File: src/rtl/bus_pkg.sv
// Shared types and defaults for the two-master bus arbiter.
package bus_pkg;

  localparam int BUS_ADDR_W = 16;
  localparam int BUS_DATA_W = 32;

  // Arbiter FSM states; the encoding is also exported on the debug port.
  typedef enum logic [1:0] {
    ST_IDLE  = 2'd0,
    ST_ISSUE = 2'd1,
    ST_WAIT  = 2'd2
  } bus_state_t;

  // Master identifier: 0 = master 0 (CPU), 1 = master 1 (DMA/debug).
  typedef logic mid_t;

  // Operation latched at grant time.
  typedef enum logic {
    OP_RD = 1'b0,
    OP_WR = 1'b1
  } bus_op_t;

endpackage

File: src/rtl/bus_rr_pick.sv
// Combinational two-way round-robin picker: on a tie the master that was
// not granted last time wins; a single requester always wins.
module bus_rr_pick
  import bus_pkg::*;
(
  input  logic [1:0] req,
  input  mid_t       last_gnt,
  output logic       gnt_valid,
  output mid_t       gnt_id
);

  // Pick the winner from the request vector and the last grant.
  always_comb begin
    gnt_valid = |req;
    gnt_id    = 1'b0;
    if (req == 2'b11) begin
      gnt_id = ~last_gnt;
    end else if (req[1]) begin
      gnt_id = 1'b1;
    end
  end

endmodule

File: src/rtl/bus_arbiter.sv
// Two-master, one-slave bus arbiter with round-robin on contention.
// Optional read timeout is built only when BUS_ARB_TIMEOUT_EN is defined.
//
// Handshake: a master holds rd_en/wr_en (plus addr and wr_data) high until
// it sees a one-cycle ack; ack is the only completion signal and is given
// only to the granted master. On the slave side s_rd_en/s_wr_en are
// one-cycle strobes, and s_rd_valid is honoured only while a read waits
// for data, so stale or late valid pulses are dropped.
module bus_arbiter
  import bus_pkg::*;
#(
  parameter int ADDR_W         = BUS_ADDR_W,
  parameter int DATA_W         = BUS_DATA_W,
  parameter int TIMEOUT_CYCLES = 15
) (
  input  logic              clk,
  input  logic              rst,
  input  logic [ADDR_W-1:0] m0_addr,
  input  logic              m0_rd_en,
  input  logic              m0_wr_en,
  input  logic [DATA_W-1:0] m0_wr_data,
  output logic [DATA_W-1:0] m0_rd_data,
  output logic              m0_ack,
  output logic              m0_err,
  input  logic [ADDR_W-1:0] m1_addr,
  input  logic              m1_rd_en,
  input  logic              m1_wr_en,
  input  logic [DATA_W-1:0] m1_wr_data,
  output logic [DATA_W-1:0] m1_rd_data,
  output logic              m1_ack,
  output logic              m1_err,
  output logic [ADDR_W-1:0] s_addr,
  output logic              s_rd_en,
  output logic              s_wr_en,
  output logic [DATA_W-1:0] s_wr_data,
  input  logic [DATA_W-1:0] s_rd_data,
  input  logic              s_rd_valid,
  output logic [1:0]        o_dbg_state
);

  if (TIMEOUT_CYCLES < 1) begin : g_timeout_range_check
    $error("bus_arbiter: TIMEOUT_CYCLES must be at least 1");
  end

  bus_state_t        r_state;
  bus_state_t        w_state_nxt;
  mid_t              r_gnt;
  mid_t              r_last_gnt;
  bus_op_t           r_op;
  logic [ADDR_W-1:0] r_s_addr;
  logic [DATA_W-1:0] r_s_wr_data;

  logic [1:0]        w_req;
  logic              w_pick_valid;
  mid_t              w_pick_id;
  logic              w_pick_wr;
  logic [ADDR_W-1:0] w_pick_addr;
  logic [DATA_W-1:0] w_pick_data;

  logic              w_grant;
  logic              w_ack;
  logic              w_err;
  logic              w_timeout;
  logic [DATA_W-1:0] w_rd_data;

  // A master requests while either enable is high.
  assign w_req = {(m1_rd_en | m1_wr_en), (m0_rd_en | m0_wr_en)};

  bus_rr_pick u_pick (
    .req       (w_req),
    .last_gnt  (r_last_gnt),
    .gnt_valid (w_pick_valid),
    .gnt_id    (w_pick_id)
  );

  // Both enables high from one master is a write, so wr_en alone decides.
  assign w_pick_wr   = w_pick_id ? m1_wr_en   : m0_wr_en;
  assign w_pick_addr = w_pick_id ? m1_addr    : m0_addr;
  assign w_pick_data = w_pick_id ? m1_wr_data : m0_wr_data;

`ifdef BUS_ARB_TIMEOUT_EN
  localparam int CNT_W = $clog2(TIMEOUT_CYCLES + 1);

  logic [CNT_W-1:0] r_cnt;

  // Valid takes priority over the timeout in the same cycle.
  assign w_timeout = (r_state == ST_WAIT) && !s_rd_valid &&
                     (r_cnt == CNT_W'(TIMEOUT_CYCLES));

  // WAIT cycle counter: cleared on the strobe cycle, counts while waiting.
  always_ff @(posedge clk) begin
    if (rst) begin
      r_cnt <= '0;
    end else if (r_state == ST_ISSUE) begin
      r_cnt <= '0;
    end else if ((r_state == ST_WAIT) && !s_rd_valid && !w_timeout) begin
      r_cnt <= r_cnt + 1'b1;
    end
  end
`else
  assign w_timeout = 1'b0;
`endif

  // State register.
  always_ff @(posedge clk) begin
    if (rst) begin
      r_state <= ST_IDLE;
    end else begin
      r_state <= w_state_nxt;
    end
  end

  // Next-state and completion decode.
  always_comb begin
    w_state_nxt = r_state;
    w_grant     = 1'b0;
    w_ack       = 1'b0;
    w_err       = 1'b0;
    w_rd_data   = '0;
    case (r_state)
      ST_IDLE: begin
        if (w_pick_valid) begin
          w_grant     = 1'b1;
          w_state_nxt = ST_ISSUE;
        end
      end
      ST_ISSUE: begin
        if (r_op == OP_WR) begin
          w_ack       = 1'b1;
          w_state_nxt = ST_IDLE;
        end else begin
          w_state_nxt = ST_WAIT;
        end
      end
      ST_WAIT: begin
        if (s_rd_valid) begin
          w_ack       = 1'b1;
          w_rd_data   = s_rd_data;
          w_state_nxt = ST_IDLE;
        end else if (w_timeout) begin
          w_ack       = 1'b1;
          w_err       = 1'b1;
          w_state_nxt = ST_IDLE;
        end
      end
      default: begin
        w_state_nxt = ST_IDLE;
      end
    endcase
  end

  // Grant bookkeeping and slave-side address/data registers.
  always_ff @(posedge clk) begin
    if (rst) begin
      r_gnt       <= 1'b0;
      r_last_gnt  <= 1'b1;
      r_op        <= OP_WR;
      r_s_addr    <= '0;
      r_s_wr_data <= '0;
    end else if (w_grant) begin
      r_gnt       <= w_pick_id;
      r_last_gnt  <= w_pick_id;
      r_op        <= w_pick_wr ? OP_WR : OP_RD;
      r_s_addr    <= w_pick_addr;
      r_s_wr_data <= w_pick_data;
    end
  end

  assign s_addr    = r_s_addr;
  assign s_wr_data = r_s_wr_data;
  assign s_rd_en   = (r_state == ST_ISSUE) && (r_op == OP_RD);
  assign s_wr_en   = (r_state == ST_ISSUE) && (r_op == OP_WR);

  // Completion is routed only to the granted master.
  assign m0_ack     = w_ack && (r_gnt == 1'b0);
  assign m1_ack     = w_ack && (r_gnt == 1'b1);
  assign m0_err     = w_err && (r_gnt == 1'b0);
  assign m1_err     = w_err && (r_gnt == 1'b1);
  assign m0_rd_data = (r_gnt == 1'b0) ? w_rd_data : '0;
  assign m1_rd_data = (r_gnt == 1'b1) ? w_rd_data : '0;

  assign o_dbg_state = r_state;

endmodule

File: config.mk
export PLATFORM = asap7
export DESIGN_NAME = bus_arbiter
export DESIGN_NICKNAME = d
export VERILOG_FILES = /design/src/rtl/bus_pkg.sv /design/src/rtl/bus_rr_pick.sv /design/src/rtl/bus_arbiter.sv
export SDC_FILE = /design/constraint.sdc
export NUM_CORES = 1
export LEC_CHECK = 0
export ABC_AREA = 1
export BUFFER_PORTS_ARGS = -buffer_cell BUFx2_ASAP7_75t_R
export CAP_MARGIN = 5
export CORE_ASPECT_RATIO = 1.2
export CORE_MARGIN = 1
export CORE_UTILIZATION = 45
export CORNER = TC
export CTS_CLUSTER_SIZE = 40
export DETAILED_ROUTE_END_ITERATION = 7
export GPL_ROUTABILITY_DRIVEN = 0
export GPL_TIMING_DRIVEN = 1
export MAX_ROUTING_LAYER = M5
export PLACE_DENSITY = 0.82
export SLEW_MARGIN = 20
export SYNTH_ARGS = -nofsm -noshare
export SYNTH_HDL_FRONTEND = slang
export SYNTH_SLANG_ARGS = --single-unit
File: constraint.sdc
# times in ps, capacitances in fF
create_clock -name clk -period 510 [get_ports clk]
set_input_delay 102 -clock clk [delete_from_list [all_inputs] [get_ports clk]]
set_output_delay 102 -clock clk [all_outputs]
set_load 2 [all_outputs]
==> flow_summary.ini, run 1 <==
[worst_setup_path]
crit_family = buffers and inverters
worst_path_largest_cell_delay_ps = 111
path_cells = BUFx3, INVx1, AND3x1, BUFx2
endpoint_kind = output pin
crit_start = r_gnt$_SDFFE_PP0P_
start_kind = flop
cp_num_buf_inv = 3
path_class = reg -> out
crit_fanout = 34
worstPathRequired_ps = 408
cpMaxStageDelayCell = INVx1
reg2reg_from = r_last_gnt$_SDFFE_PP1P_
crit_arrival_ps = 348

[clock_tree]
htree_levels = 2
numCtsBuffers = 5
clock_path_buffers = 2
insertion_delay_ps = 58
clk_root_buffer_cell = BUFx4
tritoncts = built
cts.sinks = 53
cts.clk_slew.worst_paths_ps = 28
cts_setup_buffers = 0
post_cts_resized = 0
holdBufCountCts = 0

[timing]
layout_min_cycle_time_ps = 450
rsz0062_at_grt = no
period_share_pct = 88.1
setup-tns-final_ps = 0
maxSlewHeadroom_pct = 30.9
clock.fmax_mhz = 2220
clock-skew-final_ps = 2.26
worst_slack_ps = 60.5
drv_slew = 0
hold_viol_final = 0
setup_violations = 0
tightest_slew_ps = 221

[logic_synthesis]
synth.avg_cell_area_sq_um = 0.120
synthArstFlopShare_pct = 0
synthFlopType = DFFHQNx1
synth.yosys.seq_area_share_pct = 29.0
syn_area_sq_um = 53.3
yosys_register_bits = 53
yosysUniqueCellTypes = 20
ys_warn_count = 1
synth_cells = 444

[job]
cap_viol_max_count = 0

[grt]
grt_overflow = 0
track_usage_pct = 14.1
grt_max_degree = 66
grt_pass1_vias = 4840
grt_pass1_wl_microns = 2350

[route]
drtPass1Iterations = 3
num_vias = 4932
routed_via_density = 6.56
dr.first_iter.drc_count = 76
routedWlPerCell_microns = 1.99
drc = 0
ant_nets = 0
postRouteWirelength_microns = 1500

[power_and_ir_drop]
p_total_mw = 0.377
vdd_drop_max_mv = 2.72
powerDensity_mw_per_mm2 = 5270
p_leak_nw = 59.8

[hold_path]
hp-start = rst
hold_class = in -> reg

[placed_design]
io_buffers = 252
hpwl_microns = 1190
dp_cells = 744
place_ws_ps = 130

[floorplan]
start_util_pct = 46.5
die_area_sq_um = 166
rows = 43
boundaryPins = 255
die_w_microns = 11.9
die_h_microns = 13.9
core_sq_um = 115

[cells_and_area]
post_layout_nonfiller_instances = 752
diodes = 0
drive_above_1_share_pct = 42.2
area_delta_synth_final_pct = 34.2
nets = 800
num-fill-cells = 624

[run_status]
outcome = complete, no violations
## path summary, 6_finish.rpt
| kind | to | slack (ps) | cells past startpoint |
|---|---|---|---|
| max | m1_rd_data[4] | 60 | 4 |
| min | r_gnt$_SDFFE_PP0P_ | 51 | 2 |
| max reg2reg | s_addr[4]$_SDFFE_PP0P_ | 243 | 6 |
| min reg2reg | s_wr_data[18]$_SDFFE_PP0P_ | 67 | 3 |
## cells in the mapped netlist, types with 2 or more instances
master	n	share of area, %
AOI21x1	99	22
OAI21x1	99	22
AND3x1	67	11
INVx1	57	4.7
DFFHQNx1	53	29
BUFx2	21	2.9
BUFx3	15	2.5
NAND2x1	6	0.98
BUFx4f	5	1.1
AND2x2	4	0.66
BUFx6f	4	1.1
INVx2	4	0.44
NOR2x1	2	0.33
OA21x2	2	0.38
## cell usage in the layout (no fill, tap or decap)
cell type,Yosys,layout
AND2x2,4,4
AND2x4,1,1
AND3x1,67,67
AND3x4,1,1
AOI21x1,99,99
BUFx2,21,253
BUFx3,15,4
BUFx4,0,5
BUFx6f,4,3
DFFHQNx1,53,53
INVx1,57,56
INVx2,4,5
INVx3,0,1
INVx5,0,1
NAND2x1,6,6
NAND3x1,1,1
NOR2x1,2,2
OA21x2,2,2
OAI21x1,99,99
OR2x2,1,1
TIELOx1,1,2
## per-layer routing
metal	GRT usage, %	vias to the layer above	wire [microns]
M1	-	1932	-
M2	22.5	2454	464
M3	20.8	391	675
M4	3.62	155	201
M5	6.22	0	155
M6	-	0	0
M7	-	-	0
## power by group
part	total, mW	switching [mW]	internal (mW)	leakage [nW]
Sequential	0.150	0.00488	0.145	12.0
Clock	0.0625	0.0405	0.0219	0.870
Combinational	0.164	0.103	0.0609	46.9
Total	0.377	0.149	0.228	59.8
## area by class of cell
class	instances	area (sq um)	share of cell area (%)
clock buffers	6	0.583	0.815
inverters	61	2.74	3.83
tie cells	2	0.0875	0.122
clock inverters	2	0.175	0.245
flip-flops and latches	53	15.5	21.6
well taps	86	2.51	3.51
repair buffers	259	19.2	26.8
multi-input cells	283	30.8	43.1
## per-stage QoR
stage,hold WS (ps),utilization (%),cell area [sq um]
2_1_floorplan,69.6,-,53.3
3_3_place_gp,67.0,61.7,70.8
3_5_place_dp,67.8,61.7,70.8
4_1_cts,49.9,62.3,71.5
5_1_grt,49.8,62.3,71.5
6_report,51.4,62.3,71.5
## sequential cells by signal (all words and copies together), names as in the netlist
signal	flops
o_dbg_state	2
r_gnt	1
r_last_gnt	1
r_op	1
s_addr	16
s_wr_data	32
## kinds of logic (layout without fill, tap and decap cells)
logic type / Yosys count / in the layout / synth area share (%)
compound gates: 200 / 200 / 43.7
buf+inv: 107 / 328 / 13.1
flops: 53 / 53 / 29.0
other cells: 1 / 2 / 0.0821
simple gates: 83 / 83 / 14.1
Power figures use the tool's default switching activity.
==> run 2: changes to the inputs <==
--- a/constraint.sdc
+++ b/constraint.sdc
@@ -4,2 +4,2 @@
 set_output_delay 102 -clock clk [all_outputs]
-set_load 2 [all_outputs]
+set_load 1 [all_outputs]
==> flow_summary.ini, run 2 (same netlist as run 1, synthesis figures left out) <==
[cells_and_area]
num-fill-cells = 631
diodes = 0
area_delta_synth_final_pct = 35.3
final_cell_mix = BUFx2 (252), OAI21x1 (99), AOI21x1 (99)
drive_above_1_share_pct = 42.2
post_layout_nonfiller_instances = 752
nets = 800
largest_reg_flops = 32
final_common_cell = BUFx2

[placed_design]
io_buffers = 252
place_ws_ps = 134
hpwl_microns = 1200
dp_cells = 744

[timing]
clock.fmax_mhz = 2240
worst_slack_ps = 64.2
setup_violations = 0
clock-skew-final_ps = 2.28
period_share_pct = 87.4
hold_viol_final = 0
setup-tns-final_ps = 0
rsz0062_at_grt = no
drv_slew = 0
maxSlewHeadroom_pct = 23.1
tightest_slew_ps = 246
layout_min_cycle_time_ps = 446

[worst_setup_path]
worstPathRequired_ps = 408
start_kind = flop
path_class = reg -> out
reg2reg_from = r_last_gnt$_SDFFE_PP1P_
crit_arrival_ps = 344
ff2ff_path_depth = 6
cp_num_buf_inv = 3
cpMaxStageDelayCell = INVx1
worst_path_largest_cell_delay_ps = 112
crit_family = buffers and inverters
rrSetupSlack_ps = 242
crit_fanout = 34
r2r_end = s_wr_data[26]$_SDFFE_PP0P_
path_cells = BUFx3, INVx1, AND3x1, BUFx2
endpoint_kind = output pin

[route]
dr.first_iter.drc_count = 64
drtPass1Iterations = 3
drc = 0
postRouteWirelength_microns = 1510
routed_via_density = 6.70
num_vias = 5039
routedWlPerCell_microns = 2.01
ant_nets = 0

[floorplan]
boundaryPins = 255
die_w_microns = 11.9
core_sq_um = 115
start_util_pct = 46.5
rows = 43
die_area_sq_um = 166
die_h_microns = 13.9

[clock_tree]
htree_levels = 2
cts.clk_slew.worst_paths_ps = 30
clock_path_buffers = 2
cts.sinks = 53
insertion_delay_ps = 59
clk_root_buffer_cell = BUFx4
numCtsBuffers = 5
tritoncts = built
holdBufCountCts = 0
cts_setup_buffers = 0
post_cts_resized = 0

[hold_path]
worstHoldPathCells = 2
hp-start = rst
min_to = r_gnt$_SDFFE_PP0P_
hold_class = in -> reg

[power_and_ir_drop]
powerDensity_mw_per_mm2 = 5440
p_leak_nw = 60.5
vdd_drop_max_mv = 3.19
p_total_mw = 0.393

[job]
cap_viol_max_count = 0

[run_status]
outcome = complete, no violations

[grt]
track_usage_pct = 14.1
grt_pass1_vias = 4850
grt_pass1_wl_microns = 2350
grt_overflow = 0
grt_max_degree = 66
==> run 2: changes by cell type in the layout (fill, tap and decap cells not counted), sizes merged <==
cell	delta
CKINVDC	+1
INV	-1
==> run 2: worst max path at each step <==
stage	startpoint	to	cells past startpoint
floorplan	s_rd_valid	m0_rd_data[12]	4
global placement	s_rd_valid	m1_ack	5
detailed placement	s_rd_valid	m1_ack	5
CTS	r_gnt$_SDFFE_PP0P_	m1_rd_data[14]	4
global route	r_gnt$_SDFFE_PP0P_	m1_rd_data[10]	4
finish	r_gnt$_SDFFE_PP0P_	m1_rd_data[4]	4
==> run 2: stage by stage <==
step | hold WS (ps) | instance area, sq um | utilization [%]
final | 50.7 | 72.1 | 62.9
after global routing | 48.9 | 72.1 | 62.9
after CTS | 49.7 | 72.1 | 62.9
after detailed placement | 67.9 | 70.8 | 61.7
after global placement | 67.0 | 70.8 | 61.7
after floorplan | 68.3 | 53.3 | -
==> run 2: final cells by class <==
| cell class | count | area [sq um] | share of cell area, % |
|---|---|---|---|
| timing repair buffer | 259 | 19.2 | 26.6 |
| clock buffer | 6 | 0.948 | 1.31 |
| multi-input combinational | 283 | 30.8 | 42.7 |
| sequential | 53 | 15.5 | 21.4 |
| tie | 2 | 0.0875 | 0.121 |
| inverter | 61 | 2.74 | 3.80 |
| clock inverter | 2 | 0.423 | 0.586 |
| tap | 86 | 2.51 | 3.48 |
==> run 2: per-layer routing <==
layer	GRT usage, %	vias to the layer above	wire, microns
M1	-	1932	-
M2	21.6	2535	454
M3	21.4	408	709
M4	3.77	164	202
M5	6.20	0	147
M6	-	0	0
M7	-	-	0
==> run 2: report_power, final <==
part	switching (mW)	internal (mW)
clock	0.0449	0.0402
sequential	0.00492	0.145
combinational	0.0967	0.0607
==> run 3: changes to the inputs <==
--- a/config.mk
+++ b/config.mk
@@ -9,3 +9,3 @@
 export BUFFER_PORTS_ARGS = -buffer_cell BUFx2_ASAP7_75t_R
-export CAP_MARGIN = 5
+export CAP_MARGIN = 30
 export CORE_ASPECT_RATIO = 1.2
--- a/constraint.sdc
+++ b/constraint.sdc
@@ -4,2 +4,2 @@
 set_output_delay 102 -clock clk [all_outputs]
-set_load 1 [all_outputs]
+set_load 10 [all_outputs]
==> flow_summary.ini, run 3 (same netlist as run 1, synthesis figures left out) <==
[cells_and_area]
diodes = 0
final_cell_mix = BUFx2 (252), OAI21x1 (99), AOI21x1 (99)
area_delta_synth_final_pct = 35.7
final_common_cell = BUFx2
nets = 801
drive_above_1_share_pct = 42.3
largest_reg_flops = 32
multi_input_area_sq_um = 30.8
post_layout_nonfiller_instances = 753
seq_area_sq_um = 15.5
num-fill-cells = 641

[route]
num_vias = 5000
ant_nets = 0
dr.first_iter.drc_count = 87
drc = 0
routed_via_density = 6.64
routedWlPerCell_microns = 2.01
drtPass1Iterations = 4
postRouteWirelength_microns = 1520

[hold_path]
hold_class = in -> reg

[placed_design]
dp_cells = 744
place_ws_ps = 115
hpwl_microns = 1200
io_buffers = 252

[worst_setup_path]
endpoint_kind = output pin
worst_path_largest_cell_delay_ps = 69
crit_family = simple AND/OR/NAND/NOR gates
worstPathRequired_ps = 408
path_cells = INVx2, AND3x4, OR2x2, AND2x2, BUFx2
path_class = reg -> out
cp_num_buf_inv = 2
crit_fanout = 65
crit_arrival_ps = 330
cpMaxStageDelayCell = DFFHQNx1
start_kind = flop

[floorplan]
die_h_microns = 13.9
core_sq_um = 115
rows = 43
die_area_sq_um = 166
die_w_microns = 11.9
start_util_pct = 46.5
boundaryPins = 255

[timing]
tightest_slew_ps = 219
clock.fmax_mhz = 2310
setup-tns-final_ps = 0
worst_slack_ps = 77.8
rsz0062_at_grt = no
period_share_pct = 84.7
setup_violations = 0
hold_viol_final = 0
clock-skew-final_ps = 2.63
layout_min_cycle_time_ps = 432
drv_slew = 0
maxSlewHeadroom_pct = 31.6

[grt]
grt_pass1_vias = 4788
track_usage_pct = 13.9
grt_overflow = 0
grt_max_degree = 66
grt_pass1_wl_microns = 2310

[job]
cap_viol_max_count = 0

[clock_tree]
htree_levels = 2
tritoncts = built
post_cts_resized = 0
holdBufCountCts = 0
cts.sinks = 53
clock_path_buffers = 2
clk_root_buffer_cell = BUFx4
cts_setup_buffers = 0
cts.clk_slew.worst_paths_ps = 29
numCtsBuffers = 5
insertion_delay_ps = 59

[power_and_ir_drop]
powerDensity_mw_per_mm2 = 6340
p_leak_nw = 61.3
vdd_drop_max_mv = 3.57

[run_status]
outcome = complete, no violations
## run 3: cell types whose count changed in the layout (fill, tap and decap cells not counted)
cell and change:
INVx5 -1, BUFx16f +1, CKINVDCx5p33 -1, INVx6 +1
BUFx10 +1
## run 3: final timing paths
path	from	endpoint	slack [ps]	depth (start not counted)
worst min register to register	s_addr[14]$_SDFFE_PP0P_	s_addr[14]$_SDFFE_PP0P_	66	3
worst max-delay path	o_dbg_state[1]$_SDFFE_PP0P_	m1_ack	78	5
worst min-delay path	rst	r_gnt$_SDFFE_PP0P_	50	2
worst max register to register	r_last_gnt$_SDFFE_PP1P_	s_wr_data[20]$_SDFFE_PP0P_	242	6
## run 3: stage by stage
| stage | utilization [%] | hold WS, ps | power (mW) | cell area, sq um |
|---|---|---|---|---|
| after floorplan | - | 69.6 | 0.330 | 53.3 |
| after global placement | 61.7 | 67.0 | 0.371 | 70.8 |
| after detailed placement | 61.7 | 68.0 | 0.374 | 70.8 |
| after CTS | 62.8 | 48.1 | 0.460 | 72.0 |
| after global routing | 63.1 | 46.8 | 0.472 | 72.3 |
| final | 63.1 | 49.7 | 0.458 | 72.3 |
## run 3: metal layers
layer  track usage [%]  wire length [microns]
M3                20.5                    691
M7                   -                      0
M2                22.3                    467
M6                   -                      0
M5                6.47                    155
M4                3.27                    200
## run 3: where the power goes
group / leakage [nW] / switching [mW] / internal, mW
logic: 47.5 / 0.156 / 0.0623
registers: 12.0 / 0.00496 / 0.145
clock network: 1.77 / 0.0427 / 0.0470
total: 61.3 / 0.204 / 0.255
## run 3: final cells by class
class / instances / share of cell area, %
multi-input cells: 283 / 42.6
repair buffers: 260 / 26.9
flip-flops and latches: 53 / 21.4
inverters: 61 / 3.79
well taps: 86 / 3.47
clock buffers: 7 / 1.59
clock inverters: 1 / 0.161
tie cells: 2 / 0.121
## run 3: worst register-to-register path, stage delays in order (launching register included)
cell      delay [ps]
DFFHQNx1          57
INVx2             14
OAI21x1           21
INVx2             57
BUFx6f            56
OAI21x1           36
AOI21x1           15
